<file path="src/rtl/rv16_mem_arbiter.sv">
// ----------------------------------------------------------------------------
// rv16_mem_arbiter
//
// Purpose:
//   Shares one memory port between the instruction-fetch requester and the
//   load/store requester of the RV16 core. Exactly one transaction is in
//   flight at a time. The bus command is registered at grant and held
//   constant until the memory answers with i_mem_ready, or until the wait
//   counter reaches TIMEOUT, in which case the transaction is aborted and the
//   owner receives an error pulse instead of an ack.
//
// Configuration:
//   RV16_ARB_RR_EN  when defined, contention between the two requesters is
//                   resolved round-robin through a 1-bit preference pointer.
//                   When undefined (default), data always beats fetch.
//
// Parameters:
//   TIMEOUT         BUSY cycles without i_mem_ready before abort (1..255).
//
// Ports:
//   clk, rst_n                    clock (rising edge), synchronous active-low reset
//   i_if_req, i_if_addr           fetch request and address
//   o_if_rdata, o_if_ack          fetch read data, completion pulse
//   o_if_err                      fetch timeout pulse
//   i_d_req, i_d_we, i_d_addr     data request, store flag, address
//   i_d_wdata, i_d_size           store data, access size code
//   o_d_rdata, o_d_ack, o_d_err   load data, completion pulse, timeout pulse
//   o_mem_addr, o_mem_wdata       shared memory address / write data
//   o_mem_read, o_mem_write       shared memory strobes (held for the access)
//   o_mem_size                    shared memory size code
//   i_mem_rdata, i_mem_ready      shared memory read data / completion
//   o_if_stall, o_d_stall         combinational stalls back to the core
// ----------------------------------------------------------------------------
module rv16_mem_arbiter #(
    parameter int TIMEOUT = 255
) (
    input  logic        clk,
    input  logic        rst_n,

    // Instruction fetch port
    input  logic        i_if_req,
    input  logic [31:0] i_if_addr,
    output logic [31:0] o_if_rdata,
    output logic        o_if_ack,
    output logic        o_if_err,

    // Data (load/store) port
    input  logic        i_d_req,
    input  logic        i_d_we,
    input  logic [31:0] i_d_addr,
    input  logic [31:0] i_d_wdata,
    input  logic [2:0]  i_d_size,
    output logic [31:0] o_d_rdata,
    output logic        o_d_ack,
    output logic        o_d_err,

    // Shared memory port
    output logic [31:0] o_mem_addr,
    output logic [31:0] o_mem_wdata,
    output logic        o_mem_read,
    output logic        o_mem_write,
    output logic [2:0]  o_mem_size,
    input  logic [31:0] i_mem_rdata,
    input  logic        i_mem_ready,

    // Stalls
    output logic        o_if_stall,
    output logic        o_d_stall
);

    // Fetches are always full-word reads.
    localparam logic [2:0] FETCH_SIZE  = 3'b010;
    localparam logic [7:0] TIMEOUT_CNT = 8'(TIMEOUT);

    typedef enum logic [1:0] {
        IDLE    = 2'd0,
        IF_BUSY = 2'd1,
        D_BUSY  = 2'd2
    } state_t;

    state_t      r_state;
    logic [7:0]  r_wait;

`ifdef RV16_ARB_RR_EN
    // 1 = data is preferred on the next contention, 0 = fetch is preferred.
    logic        r_rr_pref_d;
`endif

    logic [7:0]  w_wait_inc;
    logic        w_timeout;
    logic        w_if_cand;
    logic        w_d_cand;
    logic        w_grant_d;
    logic        w_grant_if;

    // A requester whose ack/err is pulsing this cycle is still holding req
    // from the transaction that just finished; that req is stale and must
    // not start a second transaction. The other requester may be granted.
    assign w_if_cand = i_if_req & ~(o_if_ack | o_if_err);
    assign w_d_cand  = i_d_req  & ~(o_d_ack  | o_d_err);

`ifdef RV16_ARB_RR_EN
    assign w_grant_d = w_d_cand & (~w_if_cand | r_rr_pref_d);
`else
    assign w_grant_d = w_d_cand;
`endif
    assign w_grant_if = w_if_cand & ~w_grant_d;

    // The counter value this BUSY cycle would end with if memory stays silent.
    assign w_wait_inc = r_wait + 8'd1;
    assign w_timeout  = (w_wait_inc == TIMEOUT_CNT);

    assign o_if_stall = i_if_req & ~o_if_ack;
    assign o_d_stall  = i_d_req  & ~o_d_ack;

    always_ff @(posedge clk) begin
        if (!rst_n) begin
            r_state     <= IDLE;
            r_wait      <= 8'd0;
            o_if_rdata  <= 32'd0;
            o_if_ack    <= 1'b0;
            o_if_err    <= 1'b0;
            o_d_rdata   <= 32'd0;
            o_d_ack     <= 1'b0;
            o_d_err     <= 1'b0;
            o_mem_addr  <= 32'd0;
            o_mem_wdata <= 32'd0;
            o_mem_read  <= 1'b0;
            o_mem_write <= 1'b0;
            o_mem_size  <= 3'd0;
`ifdef RV16_ARB_RR_EN
            r_rr_pref_d <= 1'b1;
`endif
        end else begin
            // Completion and error indications are single-cycle pulses.
            o_if_ack <= 1'b0;
            o_if_err <= 1'b0;
            o_d_ack  <= 1'b0;
            o_d_err  <= 1'b0;

            case (r_state)
                IDLE: begin
                    // i_mem_ready is deliberately not looked at here.
                    if (w_grant_d) begin
                        r_state     <= D_BUSY;
                        r_wait      <= 8'd0;
                        o_mem_addr  <= i_d_addr;
                        o_mem_wdata <= i_d_wdata;
                        o_mem_size  <= i_d_size;
                        o_mem_read  <= ~i_d_we;
                        o_mem_write <= i_d_we;
`ifdef RV16_ARB_RR_EN
                        r_rr_pref_d <= 1'b0;
`endif
                    end else if (w_grant_if) begin
                        r_state     <= IF_BUSY;
                        r_wait      <= 8'd0;
                        o_mem_addr  <= i_if_addr;
                        o_mem_wdata <= 32'd0;
                        o_mem_size  <= FETCH_SIZE;
                        o_mem_read  <= 1'b1;
                        o_mem_write <= 1'b0;
`ifdef RV16_ARB_RR_EN
                        r_rr_pref_d <= 1'b1;
`endif
                    end
                end

                IF_BUSY, D_BUSY: begin
                    // The bus command registers are not touched here, so the
                    // command stays stable whatever the requesters do.
                    if (i_mem_ready) begin
                        // Ready is checked first so that it beats a timeout
                        // landing on the same edge. Stores capture too; the
                        // value is simply unused by the core.
                        if (r_state == D_BUSY) begin
                            o_d_ack   <= 1'b1;
                            o_d_rdata <= i_mem_rdata;
                        end else begin
                            o_if_ack   <= 1'b1;
                            o_if_rdata <= i_mem_rdata;
                        end
                        o_mem_read  <= 1'b0;
                        o_mem_write <= 1'b0;
                        r_state     <= IDLE;
                    end else if (w_timeout) begin
                        // Abort: error pulse to the owner, read data untouched.
                        if (r_state == D_BUSY) begin
                            o_d_err <= 1'b1;
                        end else begin
                            o_if_err <= 1'b1;
                        end
                        o_mem_read  <= 1'b0;
                        o_mem_write <= 1'b0;
                        r_wait      <= w_wait_inc;
                        r_state     <= IDLE;
                    end else begin
                        r_wait <= w_wait_inc;
                    end
                end

                default: begin
                    r_state     <= IDLE;
                    o_mem_read  <= 1'b0;
                    o_mem_write <= 1'b0;
                end
            endcase
        end
    end

endmodule
</file>
<file path="config.mk">
export PLATFORM = asap7
export DESIGN_NAME = rv16_mem_arbiter
export DESIGN_NICKNAME = d
export VERILOG_FILES = /design/src/rtl/rv16_mem_arbiter.sv
export SDC_FILE = /design/constraint.sdc
export NUM_CORES = 1
export LEC_CHECK = 0
export ABC_AREA = 1
export BUFFER_PORTS_ARGS = -buffer_cell BUFx2_ASAP7_75t_R
export CORE_ASPECT_RATIO = 0.7
export CORE_UTILIZATION = 31
export CORNER = TC
export DETAILED_ROUTE_END_ITERATION = 10
export GPL_TIMING_DRIVEN = 0
export HOLD_SLACK_MARGIN = 3.0
export PLACE_DENSITY_LB_ADDON = 0.1
export SYNTH_ARGS = -nofsm -noshare
export SYNTH_HDL_FRONTEND = slang
export SYNTH_SLANG_ARGS = --single-unit
</file>
<file path="constraint.sdc">
# times in ps, capacitances in fF
create_clock -name clk -period 275 [get_ports clk]
set_input_delay 41.25 -clock clk [delete_from_list [all_inputs] [get_ports clk]]
set_output_delay 41.25 -clock clk [all_outputs]
set_load 10 [all_outputs]
</file>
<file path="asap7_excerpts/config.mk">
# Excerpt of asap7/config.mk
# A value set with ?= is a default, which the design's own settings replace.
export DONT_USE_CELLS          = *x1p*_ASAP7* *xp*_ASAP7*
export DONT_USE_CELLS          += SDF* ICG*
export IO_PLACER_H             ?= M4
export IO_PLACER_V             ?= M5
export PLACE_DENSITY ?= 0.60
export MIN_ROUTING_LAYER       ?= M2
export MIN_CLK_ROUTING_LAYER   ?= M4
export MAX_ROUTING_LAYER       ?= M7
</file>
<file path="asap7_excerpts/tech.lef">
# Excerpt of asap7/lef/asap7_tech_1x_201209.lef
LAYER M2
  TYPE ROUTING ;
  DIRECTION HORIZONTAL ;
  WIDTH 0.018 ;
  PITCH 0.045 0.036 ;
END M2
LAYER M3
  TYPE ROUTING ;
  DIRECTION VERTICAL ;
  PITCH 0.036 ;
  WIDTH 0.018 ;
END M3
LAYER M4
  TYPE ROUTING ;
  DIRECTION HORIZONTAL ;
  PITCH 0.048 ;
  WIDTH 0.024 ;
END M4
LAYER M5
  TYPE ROUTING ;
  DIRECTION VERTICAL ;
  PITCH 0.048 ;
  WIDTH 0.024 ;
END M5
LAYER M6
  TYPE ROUTING ;
  DIRECTION HORIZONTAL ;
  PITCH 0.064 ;
  WIDTH 0.032 ;
END M6
LAYER M7
  TYPE ROUTING ;
  DIRECTION VERTICAL ;
  PITCH 0.064 ;
  WIDTH 0.032 ;
  TYPE ROUTING ;
  DIRECTION VERTICAL ;
END M7
# Excerpt of asap7/lef/asap7sc7p5t_28_R_1x_220121a.lef
SITE asap7sc7p5t
  CLASS CORE ;
  SIZE 0.054 BY 0.270 ;
END asap7sc7p5t
</file>
<file path="asap7_excerpts/setRC.tcl">
# Excerpt of asap7/setRC.tcl
# Resistance in kohm and capacitance in fF, per um of wire. Final timing uses extracted values instead.
set_layer_rc -layer M2 -resistance 4.62311E-02 -capacitance 1.84542E-01
set_layer_rc -layer M3 -resistance 3.63251E-02 -capacitance 1.53955E-01
set_layer_rc -layer M4 -resistance 2.03083E-02 -capacitance 1.89434E-01
set_layer_rc -layer M5 -resistance 1.93005E-02 -capacitance 1.71593E-01
set_layer_rc -layer M6 -resistance 1.18619E-02 -capacitance 1.76146E-01
set_layer_rc -layer M7 -resistance 1.25311E-02 -capacitance 1.47030E-01
set_wire_rc -signal -resistance 3.23151E-02 -capacitance 1.73323E-01
set_wire_rc -clock -resistance 5.13971E-02 -capacitance 1.44549E-01
</file>
<file path="asap7_excerpts/cells.lib">
/* Excerpt of the cell library that the flow read, with its values unchanged. It holds, for a
   selection of cell families, the type with the most total area after synthesis (run 1). It also
   covers part of the worst setup path after layout (run 1). Some of that path's arcs have their
   delay table, with only the index points near the path's slews and loads. Of an arc's conditions,
   only those that set its delay on the path are kept. All files have the units and conditions of
   the first. Everything else is left out. */
/* asap7/lib/NLDM/asap7sc7p5t_AO_RVT_TT_nldm_211120.lib.gz */
library (asap7sc7p5t_AO_RVT_TT_nldm_211120) {
  delay_model : table_lookup;
  capacitive_load_unit (1,ff);
  leakage_power_unit : "1pW";
  time_unit : "1ps";
  voltage_unit : "1V";
  nom_temperature : 25;
  nom_voltage : 0.7;
  operating_conditions (PVT_0P7V_25C) {
    process : 1;
    temperature : 25;
    voltage : 0.7;
  }
  lu_table_template (delay_template_7x7_x1) {
    variable_1 : input_net_transition;
    variable_2 : total_output_net_capacitance;
  }
  cell (AO32x1_ASAP7_75t_R) {
    area : 0.11664;
    leakage_power () {
      value : 118.948;
    }
    pin (Y) {
      direction : output;
      function : "(A1 * A2 * A3) + (B1 * B2)";
    }
    pin (A1) {
      direction : input;
      capacitance : 0.502399;
    }
    pin (A2) {
      direction : input;
      capacitance : 0.416872;
    }
    pin (A3) {
      direction : input;
      capacitance : 0.465327;
    }
    pin (B1) {
      direction : input;
      capacitance : 0.443051;
    }
    pin (B2) {
      direction : input;
      capacitance : 0.401133;
    }
  }
  cell (AOI21x1_ASAP7_75t_R) {
    area : 0.11664;
    pin (Y) {
      direction : output;
      function : "(!A1 * !B) + (!A2 * !B)";
      timing () {
        related_pin : "B";
        timing_sense : negative_unate;
        timing_type : combinational;
        when : "(A1 * !A2)";
        cell_rise (delay_template_7x7_x1) {
          index_1 ("5, 10, 20");
          index_2 ("2.88, 5.76, 11.52");
          values ( \
            "18.8431, 30.0584, 52.3643", \
            "20.4118, 31.6265, 53.9589", \
            "23.5692, 34.8207, 57.2122" \
          );
        }
      }
    }
    pin (A1) {
      direction : input;
      capacitance : 1.11252;
    }
    pin (A2) {
      direction : input;
      capacitance : 0.963289;
    }
    pin (B) {
      direction : input;
      capacitance : 1.13437;
    }
  }
}
/* asap7/lib/NLDM/asap7sc7p5t_INVBUF_RVT_TT_nldm_220122.lib.gz */
library (asap7sc7p5t_INVBUF_RVT_TT_nldm_211120) {
  lu_table_template (delay_template_7x7_x1) {
    variable_1 : input_net_transition;
    variable_2 : total_output_net_capacitance;
  }
  cell (BUFx6f_ASAP7_75t_R) {
    area : 0.1458;
    pin (Y) {
      direction : output;
      function : "A";
      timing () {
        related_pin : "A";
        timing_sense : positive_unate;
        timing_type : combinational;
        cell_rise (delay_template_7x7_x1) {
          index_1 ("20, 40");
          index_2 ("11.52, 23.04");
          values ( \
            "26.3731, 34.3126", \
            "31.4782, 39.4574" \
          );
        }
      }
    }
    pin (A) {
      direction : input;
      capacitance : 1.20287;
    }
  }
  cell (INVx1_ASAP7_75t_R) {
    area : 0.04374;
    leakage_power () {
      value : 51.1588;
    }
    pin (Y) {
      direction : output;
      function : "!A";
    }
    pin (A) {
      direction : input;
      capacitance : 0.619928;
    }
  }
  cell (INVx2_ASAP7_75t_R) {
    area : 0.05832;
    pin (Y) {
      direction : output;
      function : "!A";
      timing () {
        related_pin : "A";
        timing_sense : negative_unate;
        timing_type : combinational;
        cell_rise (delay_template_7x7_x1) {
          index_1 ("20, 40");
          index_2 ("1.44, 2.88, 5.76");
          values ( \
            "11.0707, 14.8192, 20.7805", \
            "14.8689, 20.0835, 27.8112" \
          );
        }
      }
    }
    pin (A) {
      direction : input;
      capacitance : 1.19281;
    }
  }
}
/* asap7/lib/NLDM/asap7sc7p5t_OA_RVT_TT_nldm_211120.lib.gz */
library (asap7sc7p5t_OA_RVT_TT_nldm_211120) {
  lu_table_template (delay_template_7x7_x1) {
    variable_1 : input_net_transition;
    variable_2 : total_output_net_capacitance;
  }
  cell (OA21x2_ASAP7_75t_R) {
    area : 0.10206;
    leakage_power () {
      value : 177.822;
    }
    pin (Y) {
      direction : output;
      function : "(A1 * B) + (A2 * B)";
      timing () {
        related_pin : "A2";
        timing_sense : positive_unate;
        timing_type : combinational;
        cell_rise (delay_template_7x7_x1) {
          index_1 ("5, 10, 20");
          index_2 ("1.44, 2.88");
          values ( \
            "20.4887, 24.1613", \
            "21.9589, 25.6327", \
            "25.0815, 28.7889" \
          );
        }
      }
    }
    pin (A1) {
      direction : input;
      capacitance : 0.554684;
    }
    pin (A2) {
      direction : input;
      capacitance : 0.584891;
    }
    pin (B) {
      direction : input;
      capacitance : 0.572654;
    }
  }
}
/* asap7/lib/NLDM/asap7sc7p5t_SEQ_RVT_TT_nldm_220123.lib */
library (asap7sc7p5t_SEQ_RVT_TT_nldm_220123) {
  lu_table_template (delay_template_7x7) {
    variable_1 : input_net_transition;
    variable_2 : total_output_net_capacitance;
  }
  cell (DFFHQNx1_ASAP7_75t_R) {
    area : 0.2916;
    leakage_power () {
      value : 229.737;
    }
    pin (QN) {
      direction : output;
      function : "IQN";
    }
    pin (CLK) {
      direction : input;
      capacitance : 0.474736;
    }
    pin (D) {
      direction : input;
      capacitance : 0.558822;
    }
    ff (IQN,IQNN) {
      clocked_on : "CLK";
      next_state : "!D";
    }
  }
  cell (DFFHQNx2_ASAP7_75t_R) {
    area : 0.30618;
    pin (QN) {
      direction : output;
      function : "IQN";
      timing () {
        related_pin : "CLK";
        timing_sense : non_unate;
        timing_type : rising_edge;
        cell_fall (delay_template_7x7) {
          index_1 ("5, 10, 20");
          index_2 ("1.44, 2.88, 5.76");
          values ( \
            "56.9558, 62.9899, 72.3888", \
            "58.7106, 64.7409, 74.138", \
            "62.0202, 68.0518, 77.445" \
          );
        }
      }
    }
    pin (CLK) {
      direction : input;
      capacitance : 0.474859;
    }
    pin (D) {
      direction : input;
      capacitance : 0.559029;
    }
    ff (IQN,IQNN) {
      clocked_on : "CLK";
      next_state : "!D";
    }
  }
}
/* asap7/lib/NLDM/asap7sc7p5t_SIMPLE_RVT_TT_nldm_211120.lib.gz */
library (asap7sc7p5t_SIMPLE_RVT_TT_nldm_211120) {
  lu_table_template (delay_template_7x7_x1) {
    variable_1 : input_net_transition;
    variable_2 : total_output_net_capacitance;
  }
  cell (AND3x1_ASAP7_75t_R) {
    area : 0.08748;
    leakage_power () {
      value : 100.76;
    }
    pin (Y) {
      direction : output;
      function : "(A * B * C)";
    }
    pin (A) {
      direction : input;
      capacitance : 0.589755;
    }
    pin (B) {
      direction : input;
      capacitance : 0.553015;
    }
    pin (C) {
      direction : input;
      capacitance : 0.55229;
    }
  }
  cell (AND3x4_ASAP7_75t_R) {
    area : 0.20412;
    pin (Y) {
      direction : output;
      function : "(A * B * C)";
      timing () {
        related_pin : "A";
        timing_sense : positive_unate;
        timing_type : combinational;
        cell_fall (delay_template_7x7_x1) {
          index_1 ("10, 20, 40, 80");
          index_2 ("2.88, 5.76");
          values ( \
            "25.1354, 28.5694", \
            "28.7844, 32.2055", \
            "35.8432, 39.2491", \
            "46.4386, 50.1517" \
          );
        }
      }
    }
    pin (A) {
      direction : input;
      capacitance : 0.994911;
    }
    pin (B) {
      direction : input;
      capacitance : 0.952843;
    }
    pin (C) {
      direction : input;
      capacitance : 0.984791;
    }
  }
  cell (NOR2x2_ASAP7_75t_R) {
    area : 0.1458;
    pin (Y) {
      direction : output;
      function : "(!A * !B)";
      timing () {
        related_pin : "B";
        timing_sense : negative_unate;
        timing_type : combinational;
        cell_fall (delay_template_7x7_x1) {
          index_1 ("40, 80, 160");
          index_2 ("5.76, 11.52, 23.04");
          values ( \
            "26.3428, 36.6075, 55.2911", \
            "35.2838, 48.8873, 69.9344", \
            "47.4939, 66.1956, 94.2054" \
          );
        }
      }
    }
    pin (A) {
      direction : input;
      capacitance : 1.93079;
    }
    pin (B) {
      direction : input;
      capacitance : 2.05083;
    }
  }
}
</file>
# --- Cells and area after synthesis (run 1), for the excerpt's cell types ---
synth_cells_by_type:
  columns: ["cell_type", "n", "total_area_um2"]
  rows:
  - ["DFFHQNx1", 147, 42.865]
  - ["OA21x2", 197, 20.106]
  - ["INVx1", 151, 6.605]
  - ["AO32x1", 35, 4.082]
  - ["AND3x1", 38, 3.324]
  - ["AOI21x1", 6, 0.700]
  - ["BUFx6f", 4, 0.583]
  - ["NOR2x2", 4, 0.583]
  - ["INVx2", 5, 0.292]
  - ["AND3x4", 1, 0.204]
  - ["other types (14)", 127, 11.052]
  - ["all cells", 715, 90.396]

# --- Slew, load and delay along the final worst setup path (run 1) ---
# With extracted wires. A load is pins plus wire; the timer also models wire resistance, so a delay can differ from the table's value at that load.
layout_path_start:
  path_type: "reg2reg"
  launch_clk_at_ps: 84.8
layout_arcs:
  columns: ["cell_type", "arc", "edge_in_out", "input_wire_delay_ps", "input_transition_ps", "output_load_fF", "arc_delay_ps", "out_arrival_ps"]
  rows:
  - ["DFFHQNx2", "CLK -> QN", "rise -> fall", 0.0, 15.5, 3.55, 68.5, 153.3]
  - ["AND3x4", "A -> Y", "fall -> fall", 0.3, 33.5, 3.99, 34.6, 188.3]
  - ["AOI21x1", "B -> Y", "fall -> rise", 0.9, 14.6, 4.42, 27.6, 216.7]
  - ["NOR2x2", "B -> Y", "rise -> fall", 0.6, 46.2, 6.45, 28.8, 246.1]
  - ["INVx2", "A -> Y", "fall -> rise", 0.9, 37.3, 2.56, 18.1, 265.2]
  - ["BUFx6f", "A -> Y", "rise -> rise", 0.2, 21.0, 13.66, 25.6, 290.9]
  - ["BUFx12f", "A -> Y", "rise -> rise", 5.5, 31.3, 7.19, 23.3, 319.7]
  - ["OA21x2", "A2 -> Y", "rise -> rise", 1.1, 11.8, 0.88, 21.1, 341.9]
layout_capture:
  t_arrival_ps: 342.0
  required_ps: 346.2
  setup_slack_ps: 4.2

==> out/results.ini, run 1 <==
[status]
status=finished clean

[layout]
nets=1353
drive_above_1_share=0.641
final_cells=1333
n_antenna_cell=0
final_common_cell=BUFx2
most-common-layout-cells=BUFx2 (504), OA21x2 (197), INVx1 (151)
area_delta_synth_final_pct=50.3

[pwr]
powerDensity_mw_per_mm2=14400
ir_drop_v=0.00458
p_leak_uw=0.133
p_total_uw=1960

[floorplanning]
die_x_um=22.4
coreArea_um2=286
dieArea_um2=365
io_pins=276
start_util=0.316
row_count=52
die_h_um=16.3

[global_routing]
grt_max_degree=17
grt.total_usage=0.0874
grt_pass1_vias=7776
grt_pass1_wl_um=4020
overflow=0

[clock_network]
clock_latency_ps=85
cts.clk_slew.worst_paths_ps=16
numCtsBuffers=17
cts_sinks=147
cts-root-buf=BUFx4
cts_max_level=4
cts_tree=done
clockBufferDepth=2

[place]
dp_hpwl_um=1980
portBuffers=275
dp_cells=1094
gp_congestion=0.550
preCtsSetupSlack_ps=-12.8

[timing]
min_period_ps=271
slew_viol_final=0
slew_headroom=0.737
finalHoldViolCount=0
fin_worst_skew_ps=4.91
max_freq_ghz=3.69
final-setup-viol-count=0
fin_crit_sh=0.985
tightest_slew_ps=84.2
setup_ws_ps=4.19
rsz0062_at_grt=yes
fin_setup_tns_ps=0

[yosys]
ys_seq_area_frac=0.474
synth_area_per_cell_um2=0.126
synthFlopType=DFFHQNx1
synth-seq-cells=147
synth_area_um2=90.4
syn_inst=715
synthArstFlopShare=0
ys_warn_count=1
syn_nets=852
synth.distinct_cells=24

[setup_path]
worstReg2RegStart=o_d_err
cp_data_required_time_ps=346
path_class=reg -> reg
start_kind=flip-flop
critPathBufInv=3
cp.arrival_ps=342
reg2reg_to=o_mem_addr[8]
crit_path_max_fanout=10
reg2reg_depth=7
reg2reg_slack_ps=4
max_stage_delay_ps=69
cp_cell_sequence=AND3x4 -> AOI21x1 -> NOR2x2 -> INVx2 -> BUFx6f -> BUFx12f -> OA21x2
cp-end-kind=flip-flop
cpMaxStageDelayCell=DFFHQNx2
crit_family=flip-flops

[worst_hold_path]
worstHoldStart=i_d_wdata[22]
hold-path-cell-count=4
hold_class=in -> reg
min_to=o_mem_wdata[22]

[route]
post-route-drc-count=0
routed_via_density=6.29
post_drt_wl_per_cell_um=2.04
wirelength_um=2720
first_pass_iters=5
vias=8379
drt_iter0_markers=97
drtAntennaViolNets=0

[run]
cap_violations=0

[state kept, by name, summed over array words and instances (netlist names)]
signal / count
o_mem_addr: 32
r_state: 2
o_d_ack: 1
o_mem_size: 3
o_mem_write: 1
o_if_rdata: 32
o_if_err: 1
o_mem_read: 1
o_if_ack: 1
o_mem_wdata: 32
o_d_rdata: 32
o_d_err: 1
r_wait: 8
[repair_timing]
item / 4_1_cts / 5_1_grt
gates resized for setup: 7 / 19
setup endpoints to repair: 57 / 37
hold endpoints to repair: 137 / 24
setup buffers: 1 / 10
hold buffers: 170 / 24
cloned: 0 / 3
pin swaps: 0 / 8
[tightest hold or removal path, stage by stage]
cell and delay (ps):
BUFx2 15, BUFx2 17, BUFx2 17, AO32x1 18
[synthesized netlist by cell type, types with 5 or more instances]
cell,n,area [um^2]
BUFx2,45,3.28
INVx1,151,6.60
AOI21x1,6,0.700
AO21x1,38,3.32
AND3x1,38,3.32
NOR2x1,12,1.05
AO32x1,35,4.08
NAND2x1,10,0.875
DFFHQNx1,147,42.9
INVx2,5,0.292
OA21x2,197,20.1
AND2x2,9,0.787
[power by group]
group	switching, uW	total (uW)	internal (uW)
Clock	263	661	398
Combinational	341	573	231
Sequential	15.0	724	709
[kinds of logic (layout without fill, tap and decap cells)]
| logic type | Yosys count | count (layout) | share of synthesized area |
|---|---|---|---|
| compound gates | 282 | 282 | 0.321 |
| buf+inv | 206 | 719 | 0.120 |
| flops | 147 | 147 | 0.474 |
| simple gates | 79 | 80 | 0.0827 |
| xor+xnor | 1 | 1 | 0.00177 |
[area by class of cell]
type                    count  area [um^2]
fillers                  1547          150
clock inverters             6        0.787
plain buffers              48         4.27
well taps                 104         3.03
multi-input cells         363         37.0
flip-flops and latches    147         42.9
clock buffers              26         5.18
inverters                 157         6.97
repair buffers            482         35.7
[metrics by stage]
stage	cell area [um^2]	util	hold slack, ps
floorplan	90.4	-	43.8
global placement	113	0.397	62.9
detailed placement	113	0.397	61.9
CTS	132	0.462	3.37
global route	136	0.475	3.05
finish	136	0.475	9.76
[layer usage]
| layer | routed length (um) | share of wire | track usage | up-vias |
|---|---|---|---|---|
| M7 | 0 | 0 | 0 | - |
| M5 | 161 | 0.059 | 0.0305 | 0 |
| M6 | 0 | 0 | 0 | 0 |
| M2 | 1220 | 0.45 | 0.211 | 4367 |
| M1 | - | - | - | 3352 |
| M4 | 219 | 0.081 | 0.0395 | 193 |
| M3 | 1120 | 0.41 | 0.150 | 467 |
[worst max-delay path by stage]
| stage | start | to | slack, ps | cells after the start |
|---|---|---|---|---|
| 6_report | o_d_err | o_mem_addr[8] | 4 | 7 |
| 5_1_grt | o_d_err | o_d_err | -6 | 3 |
| 4_1_cts | o_d_err | o_d_err | 0.7 | 3 |
| 3_5_place_dp | o_d_err | o_mem_addr[8] | -13 | 7 |
| 3_3_place_gp | o_d_err | o_mem_addr[9] | -13 | 7 |
| 2_1_floorplan | r_state[0] | r_wait[2] | 22 | 9 |
No activity file was read; power rests on OpenSTA's default activity.
==> inputs of run 2 (changes only) <==
--- a/config.mk
+++ b/config.mk
@@ -11,7 +11,6 @@
 export CORE_UTILIZATION = 31
 export CORNER = TC
 export DETAILED_ROUTE_END_ITERATION = 10
-export GPL_TIMING_DRIVEN = 0
 export HOLD_SLACK_MARGIN = 3.0
 export PLACE_DENSITY_LB_ADDON = 0.1
 export SYNTH_ARGS = -nofsm -noshare
==> out/results.ini, run 2 (same netlist as run 1, synthesis figures left out) <==
[route]
wirelength_um=2550  ; -6.1%
vias=7981  ; -4.7%
drt_iter0_markers=153  ; +58%
first_pass_iters=4  ; -1
post_drt_wl_per_cell_um=2.01  ; -1.3%
drtAntennaViolNets=0  ; unchanged
post-route-drc-count=0  ; unchanged
routed_via_density=6.29  ; about the same

[timing]
fin_setup_tns_ps=0  ; unchanged
fin_worst_skew_ps=4.97  ; +0.0571 ps
finalHoldViolCount=0  ; unchanged
tightest_slew_ps=138  ; +54.1 ps
slew_headroom=0.568  ; -0.169
setup_ws_ps=7.50  ; +3.31 ps
final-setup-viol-count=0  ; unchanged
min_period_ps=268  ; -3.31 ps
rsz0062_at_grt=no
slew_viol_final=0  ; unchanged
fin_crit_sh=0.973  ; -0.0120
max_freq_ghz=3.74  ; +1.2%

[clock_network]
cts_tree=done
numCtsBuffers=17  ; unchanged
cts_sinks=147  ; unchanged
clock_latency_ps=84  ; about the same
cts_max_level=4  ; unchanged
cts-root-buf=BUFx4
clockBufferDepth=2  ; unchanged
cts.clk_slew.worst_paths_ps=17  ; about the same

[setup_path]
cp-end-kind=flip-flop
cp_data_required_time_ps=344  ; -2 ps
path_class=reg -> reg
cp.arrival_ps=336  ; -6 ps
start_kind=flip-flop
crit_path_max_fanout=46  ; +36

[layout]
final_cells=1269  ; -4.8%
final_common_cell=BUFx2
most-common-layout-cells=BUFx2 (444), OA21x2 (197), INVx1 (150)
nets=1290  ; -4.7%
post-route-util=0.460  ; -0.0155
drive_above_1_share=0.619  ; -0.0223
area_delta_synth_final_pct=45.5
n_antenna_cell=0  ; unchanged

[floorplanning]
start_util=0.316  ; unchanged
coreArea_um2=286  ; unchanged
die_h_um=16.3  ; unchanged
dieArea_um2=365  ; unchanged
io_pins=276  ; unchanged
row_count=52  ; unchanged
die_x_um=22.4  ; unchanged

[global_routing]
grt_max_degree=60  ; +43
overflow=0  ; unchanged
grt_pass1_vias=7575  ; -2.6%
grt_pass1_wl_um=3880  ; -3.5%
grt.total_usage=0.0829  ; -0.00447

[pwr]
ir_drop_v=0.00566  ; +24%
powerDensity_mw_per_mm2=14800  ; +2.6%
p_total_uw=1940  ; -0.71%
p_leak_uw=0.129  ; -2.9%

[place]
dp_hpwl_um=1730  ; -13%
gp_congestion=0.538  ; -2.2%
preCtsSetupSlack_ps=14.4  ; +27.2 ps
dp_cells=1063  ; -2.8%
portBuffers=275  ; unchanged

[status]
status=finished clean

[worst_hold_path]
hold_class=in -> reg

[run]
cap_violations=0  ; unchanged

[run 2: path summary, 6_finish.rpt]
kind / startpoint / endpoint / slack, ps / depth (start not counted)
setup reg to reg: o_d_ack / o_mem_addr[5] / 7 / 7
setup / recovery: o_d_ack / o_mem_addr[5] / 7 / 7
hold reg to reg: r_wait[3] / r_wait[3] / 62 / 1
hold / removal: i_d_wdata[9] / o_mem_wdata[9] / 9 / 4
[run 2: stage by stage]
step	area [um^2]	hold WS, ps
6_report	131	9.47
5_1_grt	131	3.35
4_1_cts	131	4.70
3_5_place_dp	112	63.1
3_3_place_gp	112	63.4
2_1_floorplan	90.4	43.8
[run 2: critical path, cell delays in order (launching register included)]
cell      delay (ps)
DFFHQNx1          53
BUFx3             23
AND3x4            28
AOI21x1           21
NOR2x2            24
INVx2             17
BUFx10            31
OA21x2            36
[run 2: report_power, final]
| group | internal, uW | switching, uW |
|---|---|---|
| Clock | 405 | 279 |
| Combinational | 208 | 330 |
| Sequential | 708 | 14.3 |
[run 2: final cells by class]
class                           instances  area (um^2)
Clock buffer                           22         5.00
Clock inverter                          9         1.36
Fill cell                            1462          154
Inverter                              157         6.98
Multi-Input combinational cell        362         36.7
Sequential cell                       147         42.9
Tap cell                              104         3.03
Timing Repair Buffer                  468         35.5
[run 2: metal layers]
layer / share of wire / wire [um] / track usage
M5: 0.061 / 156 / 0.0303
M4: 0.093 / 238 / 0.0372
M2: 0.42 / 1070 / 0.191
M3: 0.43 / 1090 / 0.150
M6: 0 / 0 / 0
M7: 0 / 0 / 0
[run 2: what timing repair did]
item | CTS | global route
endpoints found under the hold margin | 135 | 2
hold buffers | 170 | 2
endpoints found under the setup margin | 2 | 21
pin swaps | 0 | 1
setup buffers | 1 | 1
gates resized for setup | 9 | 9
gates cloned | 0 | 1
